<file path="src/rtl/uc_pkg.sv">
// Shared definitions for the multi-cycle control unit: opcodes, ALU codes,
// FSM states and the control vector produced by the decoder.
package uc_pkg;

  // Instruction opcodes (low three bits of op_code)
  localparam logic [2:0] OP_ADD = 3'b000;
  localparam logic [2:0] OP_SUB = 3'b001;
  localparam logic [2:0] OP_SLT = 3'b010;
  localparam logic [2:0] OP_ST  = 3'b011;
  localparam logic [2:0] OP_LD  = 3'b100;

  // ALU operation codes, zero-extended to ALUW at the top level
  localparam logic [3:0] ALU_ADD = 4'b0010;
  localparam logic [3:0] ALU_SUB = 4'b0110;
  localparam logic [3:0] ALU_SLT = 4'b0111;
  localparam logic [3:0] ALU_NOP = 4'b1111;

  typedef enum logic [2:0] {
    ST_IDLE   = 3'd0,
    ST_DECODE = 3'd1,
    ST_EXEC   = 3'd2,
    ST_MEM    = 3'd3,
    ST_WB     = 3'd4
  } st_e;

  typedef struct packed {
    logic       wEnable_BR;
    logic       SEL_dmx;
    logic [3:0] OP_alu;
    logic       W_ram;
    logic       R_ram;
  } ctrl_t;

  // Datapath-idle control vector: nothing written, ALU parked on NOP
  localparam ctrl_t CTRL_DEFAULT = '{wEnable_BR: 1'b0, SEL_dmx: 1'b1,
                                     OP_alu: ALU_NOP, W_ram: 1'b0, R_ram: 1'b0};

  // ALU code for the three register-to-register operations
  function automatic logic [3:0] alu_code(input logic [2:0] op);
    case (op)
      OP_ADD:  alu_code = ALU_ADD;
      OP_SUB:  alu_code = ALU_SUB;
      OP_SLT:  alu_code = ALU_SLT;
      default: alu_code = ALU_NOP;
    endcase
  endfunction

endpackage

</file>
<file path="src/rtl/unidad_control_mc_if.sv">
// Bundle of instruction handshake, RAM acknowledge and datapath control lines.
// The control unit uses the slave modport; the instruction source/datapath
// side uses the master modport.
interface unidad_control_mc_if #(
  parameter int OPW  = 3,
  parameter int ALUW = 4
) ();

  logic            instr_valid;
  logic            instr_ready;
  logic [OPW-1:0]  op_code;
  logic            mem_ack;
  logic            wEnable_BR;
  logic            SEL_dmx;
  logic [ALUW-1:0] OP_alu;
  logic            W_ram;
  logic            R_ram;
  logic            busy;
  logic            illegal_op;
  logic            mem_err;

  modport master (
    output instr_valid, op_code, mem_ack,
    input  instr_ready, wEnable_BR, SEL_dmx, OP_alu, W_ram, R_ram,
           busy, illegal_op, mem_err
  );

  modport slave (
    input  instr_valid, op_code, mem_ack,
    output instr_ready, wEnable_BR, SEL_dmx, OP_alu, W_ram, R_ram,
           busy, illegal_op, mem_err
  );

endinterface

</file>
<file path="src/rtl/uc_decode.sv">
// Combinational decoder: maps the current state and latched opcode to the
// datapath control vector, plus legality / memory / load classification.
module uc_decode
  import uc_pkg::*;
#(
  parameter int OPW = 3
) (
  input  st_e            state,
  input  logic [OPW-1:0] opcode,
  output ctrl_t          ctrl,
  output logic           is_legal,
  output logic           is_mem,
  output logic           is_load
);

  logic [2:0] op3;
  logic       is_alu;

  // Any code above LD is illegal, including codes with upper bits set
  assign op3      = opcode[2:0];
  assign is_legal = (opcode <= OPW'(OP_LD));
  assign is_mem   = is_legal && ((op3 == OP_ST) || (op3 == OP_LD));
  assign is_load  = is_legal && (op3 == OP_LD);
  assign is_alu   = is_legal && !is_mem;

  // Per-state control vector; IDLE and DECODE keep the datapath parked
  always_comb begin
    ctrl = CTRL_DEFAULT;
    case (state)
      ST_EXEC: begin
        if (is_alu) begin
          ctrl.OP_alu  = alu_code(op3);
          ctrl.SEL_dmx = 1'b0;
        end else if (is_mem) begin
          ctrl.OP_alu  = ALU_ADD;
          ctrl.SEL_dmx = 1'b1;
        end
      end
      ST_MEM: begin
        if (is_mem) begin
          ctrl.OP_alu  = ALU_ADD;
          ctrl.SEL_dmx = 1'b1;
          ctrl.W_ram   = !is_load;
          ctrl.R_ram   = is_load;
        end
      end
      ST_WB: begin
        if (is_load) begin
          ctrl.wEnable_BR = 1'b1;
          ctrl.SEL_dmx    = 1'b1;
          ctrl.OP_alu     = ALU_NOP;
        end else if (is_alu) begin
          ctrl.wEnable_BR = 1'b1;
          ctrl.SEL_dmx    = 1'b0;
          ctrl.OP_alu     = alu_code(op3);
        end
      end
      default: ctrl = CTRL_DEFAULT;
    endcase
  end

endmodule

</file>
<file path="src/rtl/unidad_control_mc.sv">
// Multi-cycle control unit: accepts one opcode per valid/ready handshake and
// steps through DECODE/EXEC/MEM/WB, driving register-file, ALU and RAM
// controls as Moore outputs.
// Optional: define UC_TIMEOUT_EN to abort a RAM access that is not
// acknowledged within MEM_TIMEOUT cycles (pulses mem_err).
module unidad_control_mc
  import uc_pkg::*;
#(
  parameter int OPW         = 3,
  parameter int ALUW        = 4,
  parameter int MEM_TIMEOUT = 15
) (
  input logic                clk,
  input logic                rst_n,
  unidad_control_mc_if.slave bus
);

  st_e            state_q, state_d;
  logic [OPW-1:0] opcode_q;
  logic           illegal_q;
  ctrl_t          ctrl;
  logic           is_legal;
  logic           is_mem;
  logic           is_load;
  logic           timeout_hit;

  uc_decode #(.OPW(OPW)) u_decode (
    .state    (state_q),
    .opcode   (opcode_q),
    .ctrl     (ctrl),
    .is_legal (is_legal),
    .is_mem   (is_mem),
    .is_load  (is_load)
  );

`ifdef UC_TIMEOUT_EN
  localparam int CW = (MEM_TIMEOUT < 2) ? 1 : $clog2(MEM_TIMEOUT + 1);

  logic [CW-1:0] tmo_cnt;
  logic          mem_err_q;

  // Timeout fires on the MEM cycle whose missed ack would bring the count to
  // MEM_TIMEOUT; an ack in that same cycle takes priority
  assign timeout_hit = (state_q == ST_MEM) && !bus.mem_ack &&
                       (tmo_cnt == CW'(MEM_TIMEOUT - 1));

  // Count un-acknowledged MEM cycles, cleared on the way into MEM
  always_ff @(posedge clk or negedge rst_n) begin
    if (!rst_n) begin
      tmo_cnt   <= '0;
      mem_err_q <= 1'b0;
    end else begin
      if (state_q == ST_EXEC) begin
        tmo_cnt <= '0;
      end else if ((state_q == ST_MEM) && !bus.mem_ack) begin
        tmo_cnt <= tmo_cnt + 1'b1;
      end
      mem_err_q <= timeout_hit;
    end
  end

  assign bus.mem_err = mem_err_q;
`else
  logic unused_timeout;

  // MEM_TIMEOUT has no effect when the RAM wait is unbounded
  assign unused_timeout = |MEM_TIMEOUT;
  assign timeout_hit    = 1'b0;
  assign bus.mem_err    = 1'b0;
`endif

  // State, latched opcode and the one-cycle illegal-opcode flag
  always_ff @(posedge clk or negedge rst_n) begin
    if (!rst_n) begin
      state_q   <= ST_IDLE;
      opcode_q  <= '0;
      illegal_q <= 1'b0;
    end else begin
      state_q <= state_d;
      if ((state_q == ST_IDLE) && bus.instr_valid) begin
        opcode_q <= bus.op_code;
      end
      illegal_q <= (state_q == ST_DECODE) && !is_legal;
    end
  end

  // Next-state sequencing; instr_valid and mem_ack only matter in IDLE / MEM
  always_comb begin
    state_d = state_q;
    case (state_q)
      ST_IDLE:   if (bus.instr_valid) state_d = ST_DECODE;
      ST_DECODE: state_d = is_legal ? ST_EXEC : ST_IDLE;
      ST_EXEC:   state_d = is_mem ? ST_MEM : ST_WB;
      ST_MEM: begin
        if (bus.mem_ack) begin
          state_d = is_load ? ST_WB : ST_IDLE;
        end else if (timeout_hit) begin
          state_d = ST_IDLE;
        end
      end
      ST_WB:     state_d = ST_IDLE;
      default:   state_d = ST_IDLE;
    endcase
  end

  assign bus.instr_ready = (state_q == ST_IDLE);
  assign bus.busy        = (state_q != ST_IDLE);
  assign bus.illegal_op  = illegal_q;
  assign bus.wEnable_BR  = ctrl.wEnable_BR;
  assign bus.SEL_dmx     = ctrl.SEL_dmx;
  assign bus.OP_alu      = ALUW'(ctrl.OP_alu);
  assign bus.W_ram       = ctrl.W_ram;
  assign bus.R_ram       = ctrl.R_ram;

endmodule

</file>
<file path="src/flat_wrapper.sv">
// flat-port wrapper written by rule: the top's interface ports become plain ports
module unidad_control_mc_flat import uc_pkg::*;
#(
  parameter int OPW         = 3,
  parameter int ALUW        = 4,
  parameter int MEM_TIMEOUT = 15
)
  (clk, rst_n, bus_instr_valid, bus_op_code, bus_mem_ack, bus_instr_ready, bus_wEnable_BR, bus_SEL_dmx, bus_OP_alu, bus_W_ram, bus_R_ram, bus_busy, bus_illegal_op, bus_mem_err);
  unidad_control_mc_if #(.OPW(OPW), .ALUW(ALUW)) bus_i ();
  input logic clk;
  input logic rst_n;
  input wire logic [$bits(bus_i.instr_valid)-1:0] bus_instr_valid;
  input wire logic [$bits(bus_i.op_code)-1:0] bus_op_code;
  input wire logic [$bits(bus_i.mem_ack)-1:0] bus_mem_ack;
  output wire logic [$bits(bus_i.instr_ready)-1:0] bus_instr_ready;
  output wire logic [$bits(bus_i.wEnable_BR)-1:0] bus_wEnable_BR;
  output wire logic [$bits(bus_i.SEL_dmx)-1:0] bus_SEL_dmx;
  output wire logic [$bits(bus_i.OP_alu)-1:0] bus_OP_alu;
  output wire logic [$bits(bus_i.W_ram)-1:0] bus_W_ram;
  output wire logic [$bits(bus_i.R_ram)-1:0] bus_R_ram;
  output wire logic [$bits(bus_i.busy)-1:0] bus_busy;
  output wire logic [$bits(bus_i.illegal_op)-1:0] bus_illegal_op;
  output wire logic [$bits(bus_i.mem_err)-1:0] bus_mem_err;
  assign bus_i.instr_valid = bus_instr_valid;
  assign bus_i.op_code = bus_op_code;
  assign bus_i.mem_ack = bus_mem_ack;
  assign bus_instr_ready = bus_i.instr_ready;
  assign bus_wEnable_BR = bus_i.wEnable_BR;
  assign bus_SEL_dmx = bus_i.SEL_dmx;
  assign bus_OP_alu = bus_i.OP_alu;
  assign bus_W_ram = bus_i.W_ram;
  assign bus_R_ram = bus_i.R_ram;
  assign bus_busy = bus_i.busy;
  assign bus_illegal_op = bus_i.illegal_op;
  assign bus_mem_err = bus_i.mem_err;
  unidad_control_mc #(.OPW(OPW), .ALUW(ALUW), .MEM_TIMEOUT(MEM_TIMEOUT)) u_core (.clk(clk), .rst_n(rst_n), .bus(bus_i));
endmodule
</file>
<file path="config.mk">
export PLATFORM = ihp-sg13g2
export DESIGN_NAME = unidad_control_mc_flat
export DESIGN_NICKNAME = d
export VERILOG_FILES = /design/src/rtl/uc_pkg.sv /design/src/rtl/unidad_control_mc_if.sv /design/src/rtl/uc_decode.sv /design/src/rtl/unidad_control_mc.sv /design/src/flat_wrapper.sv
export SDC_FILE = /design/constraint.sdc
export NUM_CORES = 1
export LEC_CHECK = 0
export BUFFER_PORTS_ARGS = -buffer_cell sg13g2_buf_2
export CAP_MARGIN = 30
export CORE_AREA = 20 20 83 86
export CTS_CLUSTER_DIAMETER = 80
export CTS_CLUSTER_SIZE = 4
export DETAILED_ROUTE_END_ITERATION = 10
export DIE_AREA = 0 0 103 106
export PLACE_DENSITY = 0.46
export SYNTH_ARGS = -nofsm -noshare
export SYNTH_HDL_FRONTEND = slang
export SYNTH_HIERARCHICAL = 1
export SYNTH_SLANG_ARGS = --single-unit
</file>
<file path="constraint.sdc">
create_clock -name clk -period 1.4 [get_ports clk]
set_clock_uncertainty 0.2 [all_clocks]
set_input_delay 0.14 -clock clk [delete_from_list [all_inputs] [get_ports clk]]
set_output_delay 0.14 -clock clk [all_outputs]
set_load 0.005 [all_outputs]
</file>
==> impl_summary.md, run 1 <==
Status
The flow ran to the end, and the final reports show no timing, DRC or antenna violations.

Die
The area of the die is 10900 sq um. Measured along the x axis, the die boundary spans 103 um. In this run the vertical extent of the chip is 106 um. The number of tapcells is 0.

19 I/O pins were placed. In this run the core area contains 16 standard-cell rows. The starting density of the core is 0.242. The area of the placeable core is 3770 sq um.

Placed design
The count of buffers added on input and output ports is 16. The routability-driven placement congestion ratio is 0.483. After legalization and detailed placement, the total HPWL measured 1.64 mm. Including well taps, the total number of placed cells is 87. The placed instance area is 1080 sq um.

Logic synthesis
The total of flip-flops plus latches after synthesis is 7. The gate count of the mapped netlist is 67. The distinct cell type count after synthesis is 22. The cell area after synthesis is 913 sq um. The mean instance size in the synthesized netlist is 13.6 sq um. Yosys printed 5 warnings. The net count of the mapped netlist is 74. The fraction of the yosys area taken by sequential cells is 0.376.

STA
The max-fanout violation count is 0. In the finished design, the share of the clock period the worst path needs comes to 0.901. Measured against its own limit, the worst slew margin works out to 0.936. The transition at the pin with the smallest max-transition slack is 161 ps. The number of pins exceeding their max-slew limit in the final report is 0. Setup repair after global routing left no endpoint under its margin.

The routed design could run at a clock period as short as 1260 ps. The final number of hold-violating endpoints is 0. The final sum of negative setup slack is 0 ps. Setup violations remaining at the end of the flow were counted as 0. The final hold slack is 21.7 ps. The achievable clock frequency is 793 MHz.

Global routing
The initial antenna violation count came to 0. For this run the aggregate overflow at the end of global routing stands at 0. Entering global routing, the biggest net connects 9 pins. The via count of the first global-routing pass is 553. Across every metal layer, demand over resource in global routing totals 0.0281.

The wire length of the first global-routing pass is 3.34 mm.

Critical path
The cell with the biggest individual delay on the critical path is sg13g2_dfrbpq_1. The signal on the critical path passes through nand2_1 > nor3_1 > nor2_1 > buf_2. For flop-to-flop paths, the worst setup slack is 210 ps. STA puts the critical path data required time at 1060 ps.

The category of the critical setup timing path is reg2out. The family of cells with the greatest summed delay on the critical path is simple AND/OR/NAND/NOR gates. The number of cells on the worst reg-to-reg path is 5. The largest incremental delay on the critical path is 250 ps. In this run the number of cells on the critical path is 4. STA classifies the critical path endpoint as a primary output.

The number of buffer and inverter instances along the worst setup path is 1. Along the worst path, the maximum fanout reaches 7. The type of origin of the critical path is a flop. The arrival time of data at the critical path endpoint is 920 ps.

Clock network
The total clock buffers created by CTS is 3. The clock latency on the worst-skew pair is 150 ps. The master cell of the clock root buffer is sg13g2_buf_2. Once the clock tree was built, the setup fixing pass inserted 0 buffers. CTS built an H-tree with a depth of 1. The number of sinks driven by the clock tree is 7. After clock tree synthesis, the clock-pin slew on the worst setup and hold paths is 50 ps. The longest clock path from root to sink contains 2 buffers.

TritonCTS built the clock tree. The number of gates resized after CTS was 0.

Detailed routing
The number of DRC violations after detailed routing is 0. For this block, the initial DRC count from the detailed router was 42. The first TritonRoute pass finished after 4 iterations. Dividing the detail-routed wire length by the instance count gives 21.4 um. Dividing the detail-routed via count by the number of cells gives 5.40.

The post-route antenna net violation count is 0. The detailed router placed 513 vias in this run. Summed over all layers, the routed wires come to 2.03 mm.

Finish
The fraction of layout instances using a drive strength above 1 is 0.253. The count of filler cells inserted in the layout is 272. The post-route cell area is 1180 sq um. The final core utilization is 0.313.

The number of nets in the final layout is 103. For this run, the number of standard cells in the final layout without fillers is 95. The synthesis-to-finish area growth is 29.4%.

The number of antenna diodes in the final layout is 0.

Worst hold path
The class of the tightest hold or removal check is in2async.

Power and ir drop
Dividing total power by cell area gives a power density of 956 nW/um^2. The maximum ir drop on the vdd rail is 4.65 mV. Summed over all cells, the static leakage comes to 164 nW.

Flow run
The max-cap check violation count is 0.
cells in the mapped netlist, drive strengths merged:
cell,n,area share
or2,1,0.012
or3,1,0.014
nand2b,3,0.036
a221oi,1,0.016
tielo,1,0.0080
nor3,7,0.070
tiehi,1,0.0080
o21ai,4,0.040
xor2,1,0.016
inv,5,0.030
nand2,4,0.032
nand3,2,0.020
dfrbpq,7,0.38
mux2,4,0.080
nor2b,5,0.050
or4,1,0.018
a21oi,5,0.050
nor2,9,0.072
buf,3,0.032
nor4,2,0.024
where the power goes:
part / internal (W) / switching (W)
Clock: 0.0000444 / 0.0000473
Sequential: 0.000402 / 0.0000762
Combinational: 0.000289 / 0.000271
Total: 0.000735 / 0.000394
sequential cells by signal, summed over array words and instances (netlist names):
register and cells:
u_core/state_q 3, u_core/opcode_q 3, u_core/bus.illegal_op 1
worst reg2reg max path, stage by stage, from the launching register on:
cell	delay [ps]
sg13g2_dfrbpq_1	250
sg13g2_nand2_1	180
sg13g2_o21ai_1	180
sg13g2_mux2_1	130
sg13g2_nor2_1	30
sg13g2_nor3_1	90
cells by family (layout without fill, tap and decap cells):
group	after synthesis	after routing	share of synthesized area
simple gates	35	35	0.346
compound gates	10	10	0.105
buf+inv	8	36	0.0616
flops	7	7	0.376
mux	4	4	0.0795
other cells	2	2	0.0159
xor+xnor	1	1	0.0159
worst paths after layout:
kind	startpoint	to
setup / recovery	u_core/opcode_q[1]	bus_OP_alu[0]
hold reg to reg	u_core/state_q[2]	u_core/state_q[0]
max in group asynchronous	rst_n	u_core/opcode_q[0]
setup reg to reg	u_core/opcode_q[1]	u_core/state_q[0]
min in group clk	bus_instr_valid	u_core/state_q[0]
hold / removal	rst_n	u_core/opcode_q[2]
stage by stage:
step | worst slack [ps] | total power (W)
after floorplan | 341 | 0.000831
after global placement | 249 | 0.00105
after detailed placement | 216 | 0.00104
after CTS | 114 | 0.00114
after global routing | 36.1 | 0.00123
final | 139 | 0.00113
timing repair:
item	in CTS	in global routing
hold endpoints to repair	4	0
hold buffers	4	0
setup endpoints to repair	0	0
cell type report:
class	instances	area, sq um	share of cell area
clock buffers	3	27.2	0.0230
clock inverters	1	5.44	0.00461
flip-flops and latches	7	343	0.290
repair buffers	27	265	0.224
tie cells	2	14.5	0.0123
inverters	5	27.2	0.0230
multi-input cells	50	499	0.422
placed cells by master, fill, tap and decap left out:
cell	n
sg13g2_buf_2	21
sg13g2_nor2_1	9
sg13g2_nor3_1	7
sg13g2_dfrbpq_1	7
sg13g2_inv_1	6
sg13g2_a21oi_1	5
sg13g2_nor2b_1	5
sg13g2_buf_1	5
sg13g2_dlygate4sd3_1	4
sg13g2_mux2_1	4
sg13g2_nand2_1	4
sg13g2_o21ai_1	4
sg13g2_nor4_1	2
sg13g2_nand3_1	2
sg13g2_nand2b_1	2
sg13g2_or4_2	1
sg13g2_or2_2	1
sg13g2_tielo	1
sg13g2_nand2b_2	1
sg13g2_a221oi_1	1
sg13g2_or3_1	1
sg13g2_xor2_1	1
sg13g2_tiehi	1
metal layers:
layer / up-vias / share of wire / global-route usage / routed length, um
Metal4: 0 / 0.0020 / 0 / 4
Metal5: - / 0 / 0 / 0
Metal2: 228 / 0.52 / 0.0690 / 1060
Metal3: 2 / 0.48 / 0.0467 / 967
Metal1: 283 / - / - / -
(Power assumes the default switching activity.)
==> run 2, diff against run 1 <==
--- a/config.mk
+++ b/config.mk
@@ -12,7 +12,6 @@
 export CTS_CLUSTER_SIZE = 4
 export DETAILED_ROUTE_END_ITERATION = 10
 export DIE_AREA = 0 0 103 106
-export PLACE_DENSITY = 0.46
 export SYNTH_ARGS = -nofsm -noshare
 export SYNTH_HDL_FRONTEND = slang
 export SYNTH_HIERARCHICAL = 1
==> run 2 against run 1 <==
Clock-buffer cell count unchanged. Register-to-register slack lost 50 ps. Critical path depth rose by 2. Global-route usage is 0.12 points lower. Power fell by 2.0%. Flip-flop and latch count unchanged. Largest cell class unchanged. Combinational power shrank 5.7%. Routed wire length shrank 2.9%. Die area unchanged. Non-clock buffer count decreased by 3. First-iteration DRC count down 2.4%. Setup slack worse by 30 ps.
==> impl_summary.md, run 2 (synthesis gave the netlist of run 1 again) <==
STA
Derived from the worst setup path, the maximum achievable clock frequency is 774 MHz. In the final timing run, aggregate negative setup slack is 0 ps. The worst path needs 1290 ps of the cycle, external delays included.

The number of pins exceeding their max-slew limit in the final report is 0. The worst path setup slack after routing is 109 ps. Setup violations remaining at the end of the flow were counted as 0.

The max-fanout violation count is 0. The final number of hold-violating endpoints came to 0. The share of the cycle needed by the critical path after routing is 0.922. At the pin with the least slew margin, the transition time is 178 ps. The normalized max-slew margin is 0.929. Setup repair after global routing left no endpoint under its margin.

Power and ir drop
Of the total power, registers draw 0.442. The share of total power consumed by net switching is 0.349. The maximum ir drop on the vdd rail is 1.78 mV. The completed layout was analyzed and its total power is 0.00111 W. The total power divided by cell area is 956 nW/um^2.

For this design the total switching power over the nets is 0.000386 W. The share of total power in combinational logic is 0.477. The static leakage is 166 nW. Of the total power, the clock network draws 0.081. The internal power summed over all cells is 0.000721 W.

Clock network
At the later pin of the worst-skew pair, clock insertion delay measures 150 ps. In this run the number of H-tree levels came out at 1. The clock-pin slew on the worst setup and hold paths is 40 ps. The total clock buffers created by CTS is 3. In this run the deepest clock path goes through 2 buffers. TritonCTS built the clock tree. The clock net in this run drives a total of 7 sinks. The post-CTS resize count is 0. The post-CTS setup-driven buffer insertion count is 0. The tree is rooted in a sg13g2_buf_2.

Placed design
The placed instance count is 85. The number of buffer cells added on primary ports is 16. OpenSTA, run right after detailed placement, puts the worst setup slack at 267 ps. The detailed placement HPWL is 1.58 mm. The routability-driven placement congestion ratio is 0.493.

Finish
In the layout the commonest cells are sg13g2_buf_2 (20), sg13g2_nor2_1 (9), sg13g2_nor3_1 (7), sg13g2_dfrbpq_1 (7), sg13g2_inv_1 (6). The most common library cell in the layout ignoring fill and taps is sg13g2_buf_2. In the final layout, the share of cells above drive strength 1 is 0.250. After the flow finishes, the layout carries non-filler instances totaling 92.

The repair_antennas step left the layout with diodes totalling 0. The count of filler cells inserted in the layout is 270. The number of nets in the final layout is 100. The synthesis-to-finish area growth is 26.8%.

Die
The die is 106 um tall. The area of the placeable core is 3770 sq um. The number of top-level design ports is 19.

The starting density of the core is 0.242. The area of the die is 10900 sq um. The floorplan has 16 rows. For this floorplan the total number of well-tap instances is 0.

The die boundary width is 103 um.

Critical path
The family of cells with the greatest summed delay on the critical path is flip-flops. For the worst setup path, the data required time is 1060 ps. Among all stages on the critical path, the largest delay is contributed by sg13g2_dfrbpq_1. The critical-path maximum fanout is 8. STA puts the critical path data arrival time at 950 ps. Traced cell by cell, the critical path runs through buf_2 > nor2b_1 > o21ai_1 > a21oi_1 > nor2_1 > buf_2.

Among the stages of the critical path, the cell type that occurs most often is sg13g2_buf_2. On the worst path, the slowest cell contributes a delay of 260 ps. Counting buffers and inverters, the worst setup path is 6 cells deep.

The worst setup path is launched from a flop. Counting cells, the worst reg-to-reg path comes to 5. The worst setup path is captured at a primary output. The critical path contains buffers and inverters numbering 2 combined. The setup path with the least slack is of type reg2out.

Detailed routing
Dividing the detail-routed wire length by the instance count gives 21.4 um. The number of iterations in the first detailed-routing pass is 3. The routed layout has 519 vias. The mean number of vias per cell is 5.64. The post-route antenna net violation count is 0. For this run, design rule violations remaining after detail routing come to 0. The first routing iteration left 41 violations. Wires add up to 1.97 mm.

Global routing
The first global-routing pass estimated 3.15 mm of wire. The initial antenna violation count is 0. The pin count of the biggest net entering global routing is 9. The total routing usage reported by global routing is 0.0270. After global routing the overflow that remains totals 0. The via count of the first global-routing pass was 553.

Worst hold path
The class of the tightest hold or removal check is in2async.

Flow run
The max-cap check violation count is 0.

Status
The run finished with clean final reports.
## run 2: layout make-up
type | instances | area, sq um | share of cell area
clock buffer | 3 | 27.2 | 0.0235
clock inverter | 1 | 5.44 | 0.00470
inverter | 5 | 27.2 | 0.0235
multi-input combinational | 50 | 499 | 0.431
sequential | 7 | 343 | 0.296
tie | 2 | 14.5 | 0.0125
timing repair buffer | 24 | 241 | 0.208
## run 2: final timing paths
kind / from / to / slack, ps
max: u_core/opcode_q[2] / bus_OP_alu[0] / 110
min: rst_n / u_core/opcode_q[1] / 30
max reg2reg: u_core/opcode_q[1] / u_core/state_q[0] / 160
min reg2reg: u_core/opcode_q[0] / u_core/opcode_q[0] / 190
max in group asynchronous: rst_n / u_core/opcode_q[2] / 950
min in group clk: bus_instr_valid / u_core/state_q[0] / 90
## run 2: repair_timing
action | 4_1_cts | 5_1_grt
hold buffers | 4 | 0
setup endpoints to repair | 0 | 1
endpoints found under the hold margin | 4 | 0
## run 2: through the flow
| stage | hold WS (ps) | instance area [sq um] | util |
|---|---|---|---|
| finish | 25.8 | 1160 | 0.307 |
| global route | 17.4 | 1160 | 0.307 |
| CTS | 24.7 | 1160 | 0.309 |
| detailed placement | 136 | 1070 | 0.283 |
| global placement | 136 | 1070 | 0.283 |
| floorplan | 37.0 | 913 | - |
## run 2: layer usage
| metal | vias up | global-route usage | wire (um) |
|---|---|---|---|
| Metal2 | 241 | 0.0611 | 946 |
| Metal1 | 278 | - | - |
| Metal4 | 0 | 0 | 0 |
| Metal5 | - | 0 | 0 |
| Metal3 | 0 | 0.0484 | 1020 |
## run 2: power groups by stage
stage	clock [W]	combinational, W	sequential (W)
floorplan	0	0.000345	0.000486
global placement	0	0.000529	0.000493
detailed placement	0	0.000528	0.000496
CTS	0.0000937	0.000537	0.000491
global route	0.000104	0.000587	0.000503
finish	0.0000902	0.000528	0.000489
